**src/rtl/sampler_trigger.sv**
```systemverilog
// Trigger stage in front of the sampler memory: registers probed data and holds
// the sampler in reset until a mask/value (level or edge) or forced trigger plus delay.
module sampler_trigger #(
  parameter int WIDTH      = 32,
  parameter int DELAY_BITS = 16
) (
  input  logic                  w_clk,
  input  logic                  w_reset_n,
  input  logic [WIDTH-1:0]      d_in,
  input  logic [WIDTH-1:0]      trig_mask,
  input  logic [WIDTH-1:0]      trig_value,
  input  logic                  trig_edge,
  input  logic [DELAY_BITS-1:0] trig_delay,
  input  logic                  trig_force,
  output logic [WIDTH-1:0]      d_out,
  output logic                  s_reset_n,
  output logic                  triggered,
  output logic [1:0]            state
);

  // ST_DLY doubles as RUN once r_run is set; CSR readback sees 3 for both.
  typedef enum logic [1:0] {
    ST_IDLE = 2'd0,
    ST_ARM  = 2'd1,
    ST_WAIT = 2'd2,
    ST_DLY  = 2'd3
  } state_t;

  localparam logic [DELAY_BITS-1:0] CNT_ZERO = {DELAY_BITS{1'b0}};
  localparam logic [DELAY_BITS-1:0] CNT_ONE  = {{(DELAY_BITS-1){1'b0}}, 1'b1};

  state_t                r_state;
  state_t                w_state_nxt;
  logic                  r_run;
  logic                  w_run_nxt;
  logic [DELAY_BITS-1:0] r_cnt;
  logic [DELAY_BITS-1:0] w_cnt_nxt;
  logic                  r_prev_match;
  logic                  w_prev_match_nxt;
  logic [WIDTH-1:0]      r_d_q;
  logic [WIDTH-1:0]      r_d_out;
  logic                  r_s_reset_n;
  logic                  r_triggered;
  logic                  w_match;
  logic                  w_trig;

  assign w_match = (((r_d_q ^ trig_value) & trig_mask) == {WIDTH{1'b0}});
  assign w_trig  = trig_force | (trig_edge ? (w_match & ~r_prev_match) : w_match);

  // Two-stage data pipe; the trigger decision is made on r_d_q.
  always_ff @(posedge w_clk) begin
    if (!w_reset_n) begin
      r_d_q   <= {WIDTH{1'b0}};
      r_d_out <= {WIDTH{1'b0}};
    end else begin
      r_d_q   <= d_in;
      r_d_out <= r_d_q;
    end
  end

  // FSM state, delay counter, match history and registered sampler controls.
  always_ff @(posedge w_clk) begin
    if (!w_reset_n) begin
      r_state      <= ST_IDLE;
      r_run        <= 1'b0;
      r_cnt        <= CNT_ZERO;
      r_prev_match <= 1'b0;
      r_s_reset_n  <= 1'b0;
      r_triggered  <= 1'b0;
    end else begin
      r_state      <= w_state_nxt;
      r_run        <= w_run_nxt;
      r_cnt        <= w_cnt_nxt;
      r_prev_match <= w_prev_match_nxt;
      // Driven from next state so s_reset_n rises together with d_out holding the trigger sample.
      r_s_reset_n  <= w_run_nxt;
      r_triggered  <= (w_state_nxt == ST_DLY);
    end
  end

  // Next-state logic; ARM only seeds match history so edge mode cannot fire on stale data.
  always_comb begin
    w_state_nxt      = r_state;
    w_run_nxt        = r_run;
    w_cnt_nxt        = r_cnt;
    w_prev_match_nxt = r_prev_match;
    case (r_state)
      ST_IDLE: begin
        w_state_nxt = ST_ARM;
      end
      ST_ARM: begin
        w_prev_match_nxt = w_match;
        w_state_nxt      = ST_WAIT;
      end
      ST_WAIT: begin
        w_prev_match_nxt = w_match;
        if (w_trig) begin
          w_cnt_nxt   = trig_delay;
          w_state_nxt = ST_DLY;
          w_run_nxt   = (trig_delay == CNT_ZERO);
        end else begin
          w_state_nxt = ST_WAIT;
        end
      end
      ST_DLY: begin
        if (!r_run) begin
          w_cnt_nxt = r_cnt - CNT_ONE;
          w_run_nxt = (r_cnt == CNT_ONE);
        end else begin
          w_cnt_nxt = CNT_ZERO;
        end
      end
      default: begin
        w_state_nxt = ST_IDLE;
      end
    endcase
  end

  assign d_out     = r_d_out;
  assign s_reset_n = r_s_reset_n;
  assign triggered = r_triggered;
  assign state     = r_state;

endmodule
```
**config.mk**
```make
export PLATFORM = ihp-sg13g2
export DESIGN_NAME = sampler_trigger
export DESIGN_NICKNAME = d
export VERILOG_FILES = /design/src/rtl/sampler_trigger.sv
export SDC_FILE = /design/constraint.sdc
export NUM_CORES = 1
export LEC_CHECK = 0
export BUFFER_PORTS_ARGS = -buffer_cell sg13g2_buf_4
export CAP_MARGIN = 20
export CORE_MARGIN = 22
export CORE_UTILIZATION = 42
export DETAILED_ROUTE_END_ITERATION = 6
export PLACE_DENSITY = 0.76
export SLEW_MARGIN = 30
export SYNTH_ARGS = -nofsm -noshare
export SYNTH_HDL_FRONTEND = slang
export SYNTH_SLANG_ARGS = --single-unit
```
**constraint.sdc**
```tcl
create_clock -name w_clk -period 1.6 [get_ports w_clk]
set_clock_uncertainty 0.05 [all_clocks]
set_input_delay 0.08 -clock w_clk [delete_from_list [all_inputs] [get_ports w_clk]]
set_output_delay 0.08 -clock w_clk [all_outputs]
set_load 0.02 [all_outputs]
```
==> impl_metrics.py, run 1 <==
metrics = {
    "power": {
        "p_per_area_nw_per_um2": 454,
        "ir_drop_mv": 4.66,
        "leakagePower_nw": 405,
        "p_total_mw": 5.06,
    },
    "sta": {
        "fin_crit_sh_pct": 98.9,
        "hold_violations": 0,
        "fin_crit_ns": 1.58,
        "drv_fanout": 1,
        "tightest_slew_ns": 0.277,
        "finalSetupTns_ns": 0,
        "rsz0062_at_grt": "true",
        "final-setup-viol-count": 0,
        "fin_hold_ws_ns": 0.0172,
        "final.setup.worst_slack_ns": 0.0173,
        "slew_violations": 0,
        "achievable-frequency_ghz": 0.632,
        "slew-limit-headroom_pct": 89.0,
    },
    "floorplan": {
        "die_w_um": 173,
        "start_util_pct": 43.7,
        "dieArea_um2": 30000,
        "nWellTaps": 0,
        "row_count": 33,
        "core_um2": 16000,
        "io_pins": 152,
        "die_h_um": 173,
    },
    "drt": {
        "drt_iter0_markers": 188,
        "drc": 0,
        "postRouteAntennaNets": 0,
        "wl_mm": 18.1,
        "dr.pass1.iters": 4,
        "via_per_inst": 5.07,
        "dr_total_vias": 3532,
        "wl_per_cell_um": 26.0,
    },
    "clock_tree": {
        "clk_path_buf_depth": 2,
        "root_buffer": "buf_4",
        "clock-sinks": 85,
        "cts_tree": "built",
        "clkSlewWorstSetupHoldPaths_ns": 0.04,
        "clk_latency_ns": 0.33,
        "cts_made_buffers": 17,
        "cts_max_level": 4,
    },
    "logic_synthesis": {
        "netlist_instances": 372,
        "synth_top_flop_cell": "dfrbpq_1",
        "yosysTopAreaCell": "dfrbpq_1",
        "synth_warnings": 1,
        "synth_top_area_share_pct": 59.4,
        "syn_area_per_cell_um2": 18.8,
        "synth-seq-cells": 85,
        "seq_area_frac_synth_pct": 59.4,
        "synth_area_leaders": "dfrbpq_1 (59%), and2_1 (8.7%), xor2_1 (6.6%)",
        "syn_area_um2": 7010,
        "synth_cell_types": 27,
    },
    "worst_setup_path": {
        "crit_path_start": "r_d_q[23]$_SDFF_PN0_",
        "crit_path_end": "r_cnt[0]$_SDFFE_PN0P_",
        "rrSetupSlack_ns": 0.02,
        "reg2reg_depth": 9,
        "timing.rr.start": "r_d_q[23]$_SDFF_PN0_",
        "critPathMaxFanout": 7,
        "r2r-end": "r_cnt[0]$_SDFFE_PN0P_",
        "crit_path_end_kind": "flip-flop",
        "worst-setup-path-type": "reg2reg",
        "start_kind": "flip-flop",
        "worst_ep_required_time_ns": 1.76,
        "arrival_ns": 1.75,
    },
    "worst_hold_path": {
        "hold_path_depth": 4,
        "hold_class": "in2reg",
    },
    "finish": {
        "area_delta_synth_final_pct": 59.1,
        "drive_above_1_share_pct": 25.3,
        "num_antenna_cells": 0,
        "final_core_util_pct": 69.5,
        "design.final.nets": 804,
    },
    "placed_design": {
        "dp_hpwl_mm": 14.2,
        "routabilityCongestion": 0.580,
        "portBuffers": 151,
        "pre_cts_ws_ns": -0.0140,
    },
    "global_routing": {
        "grt_first_pass_wirelength_mm": 27.7,
        "antenna_found_initial": 0,
        "overflow": 0,
        "grt_max_degree": 17,
        "grt_pass1_vias": 3692,
        "grt.total_usage_pct": 8.34,
    },
    "run": {
        "max_cap_violations": 0,
    },
    "outcome": {
        "violations": "fanout limit",
        "status": "complete, but fails checks",
    },
}
==> critical path: stages, from the launching register on <==
cell and delay, ns:
dfrbpq_1 0.19, xor2_1 0.12, a22oi_1 0.11, nand4_1 0.17
or4_1 0.26, o21ai_1 0.11, buf_4 0.14, buf_1 0.11
mux2_1 0.17, nor2_1 0.05
==> sequential cells by signal, indices dropped and copies added (netlist names) <==
register	flops
triggered	1
r_prev_match	1
s_reset_n	1
state	2
r_d_q	32
r_cnt	16
d_out	32
==> final cells by class <==
class,count,area (µm²)
Clock buffer,17,392
Fill cell,734,4900
Multi-Input combinational cell,258,2630
Tie cell,85,617
Inverter,9,49.0
Timing Repair Buffer,232,3240
Clock inverter,11,59.9
Sequential cell,85,4170
==> through the flow <==
stage / instances / cell area, µm²
after floorplan: 456 / 7620
after global placement: 621 / 9900
after detailed placement: 621 / 9900
after CTS: 696 / 11100
after global routing: 697 / 11200
final: 697 / 11200
==> synthesized netlist by cell type, drive strengths merged (8+ instances only) <==
cell type	instances
dfrbpq	85
and2	67
xor2	32
a22oi	24
nand2	20
buf	19
o21ai	19
nor2	14
nor3	12
a21o	11
a21oi	11
nand4	11
inv	9
nor4	8
==> logic make-up after synthesis <==
group	after synthesis	share of synthesized area [%]
other cells	1	0.104
xor+xnor	33	6.83
simple gates	158	20.6
mux	1	0.259
flops	85	59.4
compound gates	66	9.80
buf+inv	28	2.98
==> placed cells by master (no fill, tap or decap), types with 6 or more instances in the layout <==
cell,netlist,layout
a21oi_1,11,11
buf_8,1,17
a22oi_1,24,24
buf_4,0,153
nand4_1,11,11
xor2_1,32,32
buf_1,15,28
nor4_1,8,8
and2_1,67,67
o21ai_1,19,19
nand2b_1,6,6
inv_1,9,20
dfrbpq_1,85,83
nor2_1,14,14
nand2_1,20,20
tiehi,1,85
nor3_1,12,12
a21o_1,11,11
dlygate4sd3_1,0,47
==> power by group <==
group / switching (mW) / internal (mW)
sequential: 0.0456 / 3.00
combinational: 0.294 / 0.383
clock: 0.565 / 0.774
total: 0.905 / 4.15
==> worst min path at each step <==
stage                              start                endpoint  slack, ns
after floorplan                  d_in[0]     r_d_q[0]$_SDFF_PN0_       0.12
after global placement          d_in[30]    r_d_q[30]$_SDFF_PN0_       0.18
after detailed placement        d_in[30]    r_d_q[30]$_SDFF_PN0_       0.19
after CTS                 trig_delay[11]  r_cnt[11]$_SDFFE_PN0P_      0.001
after global routing       trig_delay[9]   r_cnt[9]$_SDFFE_PN0P_      0.004
final                     trig_delay[11]  r_cnt[11]$_SDFFE_PN0P_       0.02
==> routing by layer <==
layer	track usage [%]	vias up	wire length [µm]
Metal5	0	-	0
Metal3	11.1	86	6660
Metal1	-	1899	-
Metal4	0	0	439
Metal2	23.9	1547	11000
==> timing repair <==
action | CTS | global route
endpoints found under the hold margin | 49 | 0
pin swaps | 5 | 9
hold buffers | 47 | 0
setup buffers | 0 | 1
gates resized for setup | 3 | 4
endpoints found under the setup margin | 7 | 18
No activity file was read; power rests on OpenSTA's default activity.
==> run 2, diff against run 1 <==
--- a/config.mk
+++ b/config.mk
@@ -11,6 +11,7 @@
 export CORE_UTILIZATION = 42
 export DETAILED_ROUTE_END_ITERATION = 6
 export PLACE_DENSITY = 0.76
+export REMOVE_ABC_BUFFERS = 1
 export SLEW_MARGIN = 30
 export SYNTH_ARGS = -nofsm -noshare
 export SYNTH_HDL_FRONTEND = slang
==> run 2 against run 1 <==
  * The run ends with fanout limit, setup timing unresolved
  * Largest power group unchanged
  * Maximum frequency fell by 1.1%
  * Clock-buffer cell count did not move
  * Critical endpoint unchanged
  * Sequential share of layout area fell by 0.50 points
  * Global-route usage fell by 0.44 points
  * Die area did not move
  * Via count rose by 0.40%
  * Highest routed layer unchanged
  * Largest cell class unchanged
  * Total power rose by 0.26%
  * Sequential power barely moved
  * Register-to-register slack got worse by 0.02 ns
  * Non-clock buffer count rose by 6
==> impl_metrics.py, run 2 (synthesis results as in run 1) <==
metrics = {
    "clock_tree": {
        "cts_made_buffers": 17,
        "cts_max_level": 4,
        "clock-sinks": 85,
        "clkSlewWorstSetupHoldPaths_ns": 0.04,
        "root_buffer": "buf_4",
        "cts_tree": "built",
        "clk_latency_ns": 0.33,
        "clk_path_buf_depth": 2,
    },
    "drt": {
        "drt_iter0_markers": 120,
        "wl_mm": 17.2,
        "via_per_inst": 5.04,
        "drc": 0,
        "wl_metal2_mm": 9.15,
        "postRouteAntennaNets": 0,
        "dr.pass1.iters": 4,
        "dr_wl_metal3_mm": 7.73,
        "wl_per_cell_um": 24.5,
        "highest_layer": "Metal4",
        "dr_total_vias": 3546,
        "route.metal4.wl_um": 336,
    },
    "finish": {
        "fin_area_um2": 11300,
        "nFillCells": 720,
        "layoutNonFillerInstCount": 703,
        "final_cell_mix": "buf_4 (152), tiehi (85), dfrbpq_1 (81), and2_1 (67), dlygate4sd3_1 (48)",
        "area_delta_synth_final_pct": 61.4,
        "drive_above_1_share_pct": 26.6,
        "design.final.nets": 810,
        "num_antenna_cells": 0,
        "final_common_cell": "buf_4",
    },
    "worst_setup_path": {
        "worst_ep_required_time_ns": 1.76,
        "reg2reg_depth": 9,
        "timing.rr.start": "r_d_q[7]$_SDFF_PN0_",
        "arrival_ns": 1.76,
        "crit_path_start": "r_d_q[7]$_SDFF_PN0_",
        "worst-setup-path-type": "reg2reg",
        "start_kind": "flip-flop",
        "crit_path_end_kind": "flip-flop",
        "critPathMaxFanout": 8,
    },
    "floorplan": {
        "die_w_um": 173,
        "core_um2": 16000,
        "nWellTaps": 0,
        "die_h_um": 173,
        "start_util_pct": 43.7,
        "row_count": 33,
        "dieArea_um2": 30000,
        "io_pins": 152,
    },
    "sta": {
        "slew-limit-headroom_pct": 90.4,
        "hold_violations": 0,
        "final-setup-viol-count": 2,
        "fin_crit_ns": 1.60,
        "fin_crit_sh_pct": 100,
        "achievable-frequency_ghz": 0.625,
        "fin_hold_ws_ns": 0.0307,
        "finalSetupTns_ns": -0.00124,
        "drv_fanout": 1,
        "rsz0062_at_grt": "true",
        "slew_violations": 0,
        "tightest_slew_ns": 0.241,
        "final.setup.worst_slack_ns": -0.000847,
    },
    "outcome": {
        "violations": "fanout limit, setup timing",
        "status": "complete, but fails checks",
    },
    "placed_design": {
        "routabilityCongestion": 0.602,
        "portBuffers": 151,
        "dp.cells": 623,
        "dp_hpwl_mm": 13.9,
        "placed_cell_area_um2": 9960,
    },
    "worst_hold_path": {
        "hold_class": "in2reg",
        "hold_path_depth": 4,
        "min_from": "trig_delay[9]",
    },
    "global_routing": {
        "grt_pass1_vias": 3753,
        "antenna_found_initial": 0,
        "grt_first_pass_wirelength_mm": 26.6,
        "grt.total_usage_pct": 7.90,
        "overflow": 0,
        "grt_max_degree": 17,
    },
    "power": {
        "p_per_area_nw_per_um2": 448,
        "leakagePower_nw": 400,
        "p_total_mw": 5.07,
        "ir_drop_mv": 6.57,
    },
    "run": {
        "max_cap_violations": 0,
    },
}
[run 2: cell types whose count changed in the layout (fill, tap and decap cells not counted), moves of 2 or more]
cell,delta
buf_1,+2
buf_8,+3
dfrbpq_1,-2
dfrbpq_2,+2
nor2b_1,-3
nor2b_2,+3
[run 2: routing by layer]
layer	vias to the layer above	track usage (%)
Metal1	1910	-
Metal2	1569	19.9
Metal3	67	12.5
Metal4	0	0
Metal5	-	0
[run 2: critical path: stages (launching register included)]
cell and delay, ns:
dfrbpq_1 0.19, xor2_1 0.11, a22oi_1 0.10, nand4_1 0.19
or4_1 0.28, o21ai_1 0.15, buf_8 0.13, buf_16 0.08
mux2_1 0.16, nor2_2 0.04
[run 2: timing repair]
action / 4_1_cts / 5_1_grt
setup buffers: 2 / 2
setup endpoints to repair: 16 / 19
hold endpoints to repair: 48 / 2
pin swaps: 9 / 3
resized for setup: 8 / 8
hold buffers: 46 / 2
[run 2: report_power, final]
| part | switching [mW] | internal [mW] | total (mW) |
|---|---|---|---|
| sequential | 0.0470 | 3.00 | 3.04 |
| clock | 0.552 | 0.774 | 1.33 |
| combinational | 0.293 | 0.408 | 0.701 |
| total | 0.892 | 4.18 | 5.07 |
[run 2: area by class of cell]
class	instances	area, µm²	share of cell area (%)
Clock inverter	11	59.9	0.529
Sequential cell	85	4170	36.9
Timing Repair Buffer	238	3370	29.8
Clock buffer	17	392	3.46
Multi-Input combinational cell	258	2650	23.5
Inverter	9	49.0	0.433
Tie cell	85	617	5.45
[run 2: worst paths after layout]
kind	end	slack [ns]
worst min-delay path	r_cnt[9]$_SDFFE_PN0P_	0.03
worst max register to register	r_cnt[0]$_SDFFE_PN0P_	-0.0008
worst max-delay path	r_cnt[0]$_SDFFE_PN0P_	-0.0008
worst min register to register	d_out[27]$_SDFF_PN0_	0.23
[run 2: per-stage QoR]
step	worst slack, ns	utilization [%]
2_1_floorplan	-0.297	-
3_3_place_gp	-0.0226	62.1
3_5_place_dp	-0.0786	62.1
4_1_cts	-0.0133	70.0
5_1_grt	-0.140	70.5
6_report	-0.000847	70.5
==> run 3, diff against run 2 <==
--- a/config.mk
+++ b/config.mk
@@ -5,12 +5,13 @@
 export SDC_FILE = /design/constraint.sdc
 export NUM_CORES = 1
 export LEC_CHECK = 0
+export ABC_AREA = 1
 export BUFFER_PORTS_ARGS = -buffer_cell sg13g2_buf_4
 export CAP_MARGIN = 20
 export CORE_MARGIN = 22
 export CORE_UTILIZATION = 42
 export DETAILED_ROUTE_END_ITERATION = 6
-export PLACE_DENSITY = 0.76
+export PLACE_DENSITY = 0.74
 export REMOVE_ABC_BUFFERS = 1
 export SLEW_MARGIN = 30
 export SYNTH_ARGS = -nofsm -noshare
==> run 3 against run 2 <==
  * The run ends with fanout limit unresolved
  * Total power grew 0.99%
  * Non-clock buffer count is 14 lower
  * Die area grew 7.5%
  * Sequential power about the same
  * Largest cell class unchanged
==> impl_metrics.py, run 3 <==
metrics = {
    "outcome": {
        "status": "complete, but fails checks",
        "violations": "fanout limit",
    },
    "clock_tree": {
        "clkSlewWorstSetupHoldPaths_ns": 0.04,
        "cts_tree": "built",
        "cts_max_level": 4,
        "clk_path_buf_depth": 2,
        "root_buffer": "buf_4",
        "clock-sinks": 85,
        "cts_setup_buffers": 0,
        "clk_latency_ns": 0.34,
        "cts_made_buffers": 17,
    },
    "worst_setup_path": {
        "reg2reg_depth": 8,
        "cp_common_cell": "nand3_1",
        "worst-setup-path-type": "reg2reg",
        "crit_path_start": "r_cnt[4]$_SDFFE_PN0P_",
        "worst_ep_required_time_ns": 1.77,
        "r2r-end": "r_cnt[15]$_SDFFE_PN0P_",
        "critPathMaxStageDelay_ns": 0.23,
        "crit_chain": "nor2_1 -> nand3_1 -> nor3_2 -> nand3_1 -> nand2b_1 -> a21oi_1 -> nand3_1 -> nor2b_1",
        "cp_num_cells": 8,
        "crit_path_end": "r_cnt[15]$_SDFFE_PN0P_",
        "arrival_ns": 1.60,
        "start_kind": "flip-flop",
        "crit_path_end_kind": "flip-flop",
        "crit_slowest_cell": "nand3_1",
        "timing.rr.start": "r_cnt[4]$_SDFFE_PN0P_",
        "critPathMaxFanout": 5,
        "cpLargestDelayFamily": "simple AND/OR/NAND/NOR gates",
        "rrSetupSlack_ns": 0.17,
        "critPathBufInv": 0,
    },
    "logic_synthesis": {
        "syn_area_per_cell_um2": 14.6,
        "synth_cell_types": 25,
        "synth_top_area_share_pct": 53.9,
        "yosysTopAreaCell": "dfrbpq_1",
        "synth_common_cells": "nand2_1 (166), inv_1 (90), dfrbpq_1 (85), nand3_1 (35), nor2_1 (30)",
        "netlist_instances": 530,
        "syn_area_um2": 7720,
        "synth_warnings": 1,
        "synth_top_flop_cell": "dfrbpq_1",
        "synth_area_leaders": "dfrbpq_1 (54%), nand2_1 (16%), inv_1 (6.3%)",
        "synth-seq-cells": 85,
        "seq_area_frac_synth_pct": 53.9,
        "synth.most_common_cell": "nand2_1",
    },
    "placed_design": {
        "routabilityCongestion": 0.535,
        "portBuffers": 151,
        "dp_hpwl_mm": 14.3,
    },
    "global_routing": {
        "grt.total_usage_pct": 7.53,
        "grt_first_pass_wirelength_mm": 26.9,
        "grt_pass1_vias": 4077,
        "antenna_found_initial": 0,
        "overflow": 0,
        "grt_max_degree": 17,
    },
    "floorplan": {
        "nWellTaps": 0,
        "die_h_um": 180,
        "die_w_um": 180,
        "io_pins": 152,
        "row_count": 35,
        "start_util_pct": 43.1,
        "dieArea_um2": 32300,
        "core_um2": 17900,
    },
    "power": {
        "intPower_mw": 4.17,
        "leakagePower_nw": 475,
        "netSwitchingPower_uw": 948,
        "p_seq_share_pct": 59.7,
        "sw_frac_of_total_pct": 18.5,
        "p_clk_share_pct": 26.3,
        "p_per_area_nw_per_um2": 438,
        "p_comb_share_pct": 14.0,
        "ir_drop_mv": 49.1,
    },
    "drt": {
        "drc": 0,
        "via_per_inst": 4.68,
        "dr_total_vias": 3969,
        "drt_iter0_markers": 186,
        "wl_mm": 17.9,
        "dr.pass1.iters": 4,
        "postRouteAntennaNets": 0,
        "wl_per_cell_um": 21.1,
    },
    "finish": {
        "area_delta_synth_final_pct": 51.5,
        "num_antenna_cells": 0,
        "design.final.nets": 955,
        "final_cell_mix": "nand2_1 (166), buf_4 (154), inv_1 (101), dfrbpq_1 (85), tiehi (85)",
        "final_common_cell": "nand2_1",
        "final_core_util_pct": 65.3,
        "drive_above_1_share_pct": 21.2,
    },
    "sta": {
        "drv_fanout": 1,
        "hold_violations": 0,
        "rsz0062_at_grt": "false",
        "finalSetupTns_ns": 0,
        "slew-limit-headroom_pct": 91.1,
        "fin_crit_ns": 1.43,
        "slew_violations": 0,
        "fin_crit_sh_pct": 89.2,
        "final-setup-viol-count": 0,
        "achievable-frequency_ghz": 0.701,
        "tightest_slew_ns": 0.224,
    },
    "worst_hold_path": {
        "hold_class": "in2reg",
    },
    "run": {
        "max_cap_violations": 0,
    },
}
[run 3: metrics by stage]
| step | power (mW) | cells | setup slack (ns) | instance area, µm² | hold WS (ns) |
|---|---|---|---|---|---|
| floorplan | 3.40 | 596 | -0.279 | 8130 | 0.109 |
| global placement | 3.71 | 779 | 0.131 | 10600 | 0.178 |
| detailed placement | 3.73 | 779 | 0.123 | 10600 | 0.178 |
| CTS | 5.16 | 848 | 0.102 | 11700 | 0.00413 |
| global route | 5.33 | 848 | 0.0103 | 11700 | 0.0224 |
| finish | 5.12 | 848 | 0.173 | 11700 | 0.0122 |
[run 3: how the worst min path moves through the flow]
stage / slack (ns) / cells past startpoint / to / startpoint
2_1_floorplan: 0.11 / 2 / r_d_q[0]$_SDFF_PN0_ / w_reset_n
3_3_place_gp: 0.18 / 3 / r_d_q[1]$_SDFF_PN0_ / d_in[1]
3_5_place_dp: 0.18 / 3 / r_d_q[22]$_SDFF_PN0_ / d_in[22]
4_1_cts: 0.004 / 5 / r_cnt[6]$_SDFFE_PN0P_ / trig_delay[6]
5_1_grt: 0.02 / 5 / r_cnt[4]$_SDFFE_PN0P_ / trig_delay[4]
6_report: 0.01 / 5 / r_cnt[6]$_SDFFE_PN0P_ / trig_delay[6]
[run 3: kinds of logic (layout without fill, tap and decap cells)]
group                     count (synthesis)  after routing  share of synthesized area [%]
and+or+nand+nor                         280            280                           28.7
buffers and inverters                   109            343                           9.05
DFF                                      85             85                           53.9
AOI/OAI and AO/OA                        34             34                           4.27
xor gates and xnor gates                 21             21                           3.95
other                                     1             85                         0.0940
[run 3: per-layer routing]
metal   up-vias  global-route usage, %  share of wire [%]  wire length [µm]
Metal1     2219                      -                  -                 -
Metal5        -                      0                  0                 0
Metal2     1655                   20.3                 57             10200
Metal3       95                   10.8                 40              7180
Metal4        0                  0.186                2.5               455
[run 3: cell type report]
class	count	area, µm²
clock buffers	17	392
clock inverters	11	59.9
fillers	913	6210
inverters	91	497
multi-input cells	335	2860
flip-flops and latches	85	4160
tie cells	85	617
repair buffers	224	3110
[run 3: tightest hold or removal path, delay by kind of cell]
family,cells,cell delay (ns)
buffers and inverters,1,0.06
AOI/OAI and AO/OA,1,0.07
and+or+nand+nor,3,0.15
[run 3: what timing repair did]
action | 4_1_cts | 5_1_grt
endpoints found under the setup margin | 0 | 14
hold endpoints to repair | 36 | 0
gates resized for setup | 0 | 5
hold buffers | 41 | 0
[run 3: power groups by stage]
stage | Sequential [mW] | Combinational, mW | Clock, mW
after floorplan | 3.10 | 0.300 | 0
after global placement | 3.08 | 0.625 | 0
after detailed placement | 3.09 | 0.641 | 0
after CTS | 3.06 | 0.710 | 1.39
after global routing | 3.07 | 0.788 | 1.47
final | 3.06 | 0.716 | 1.35
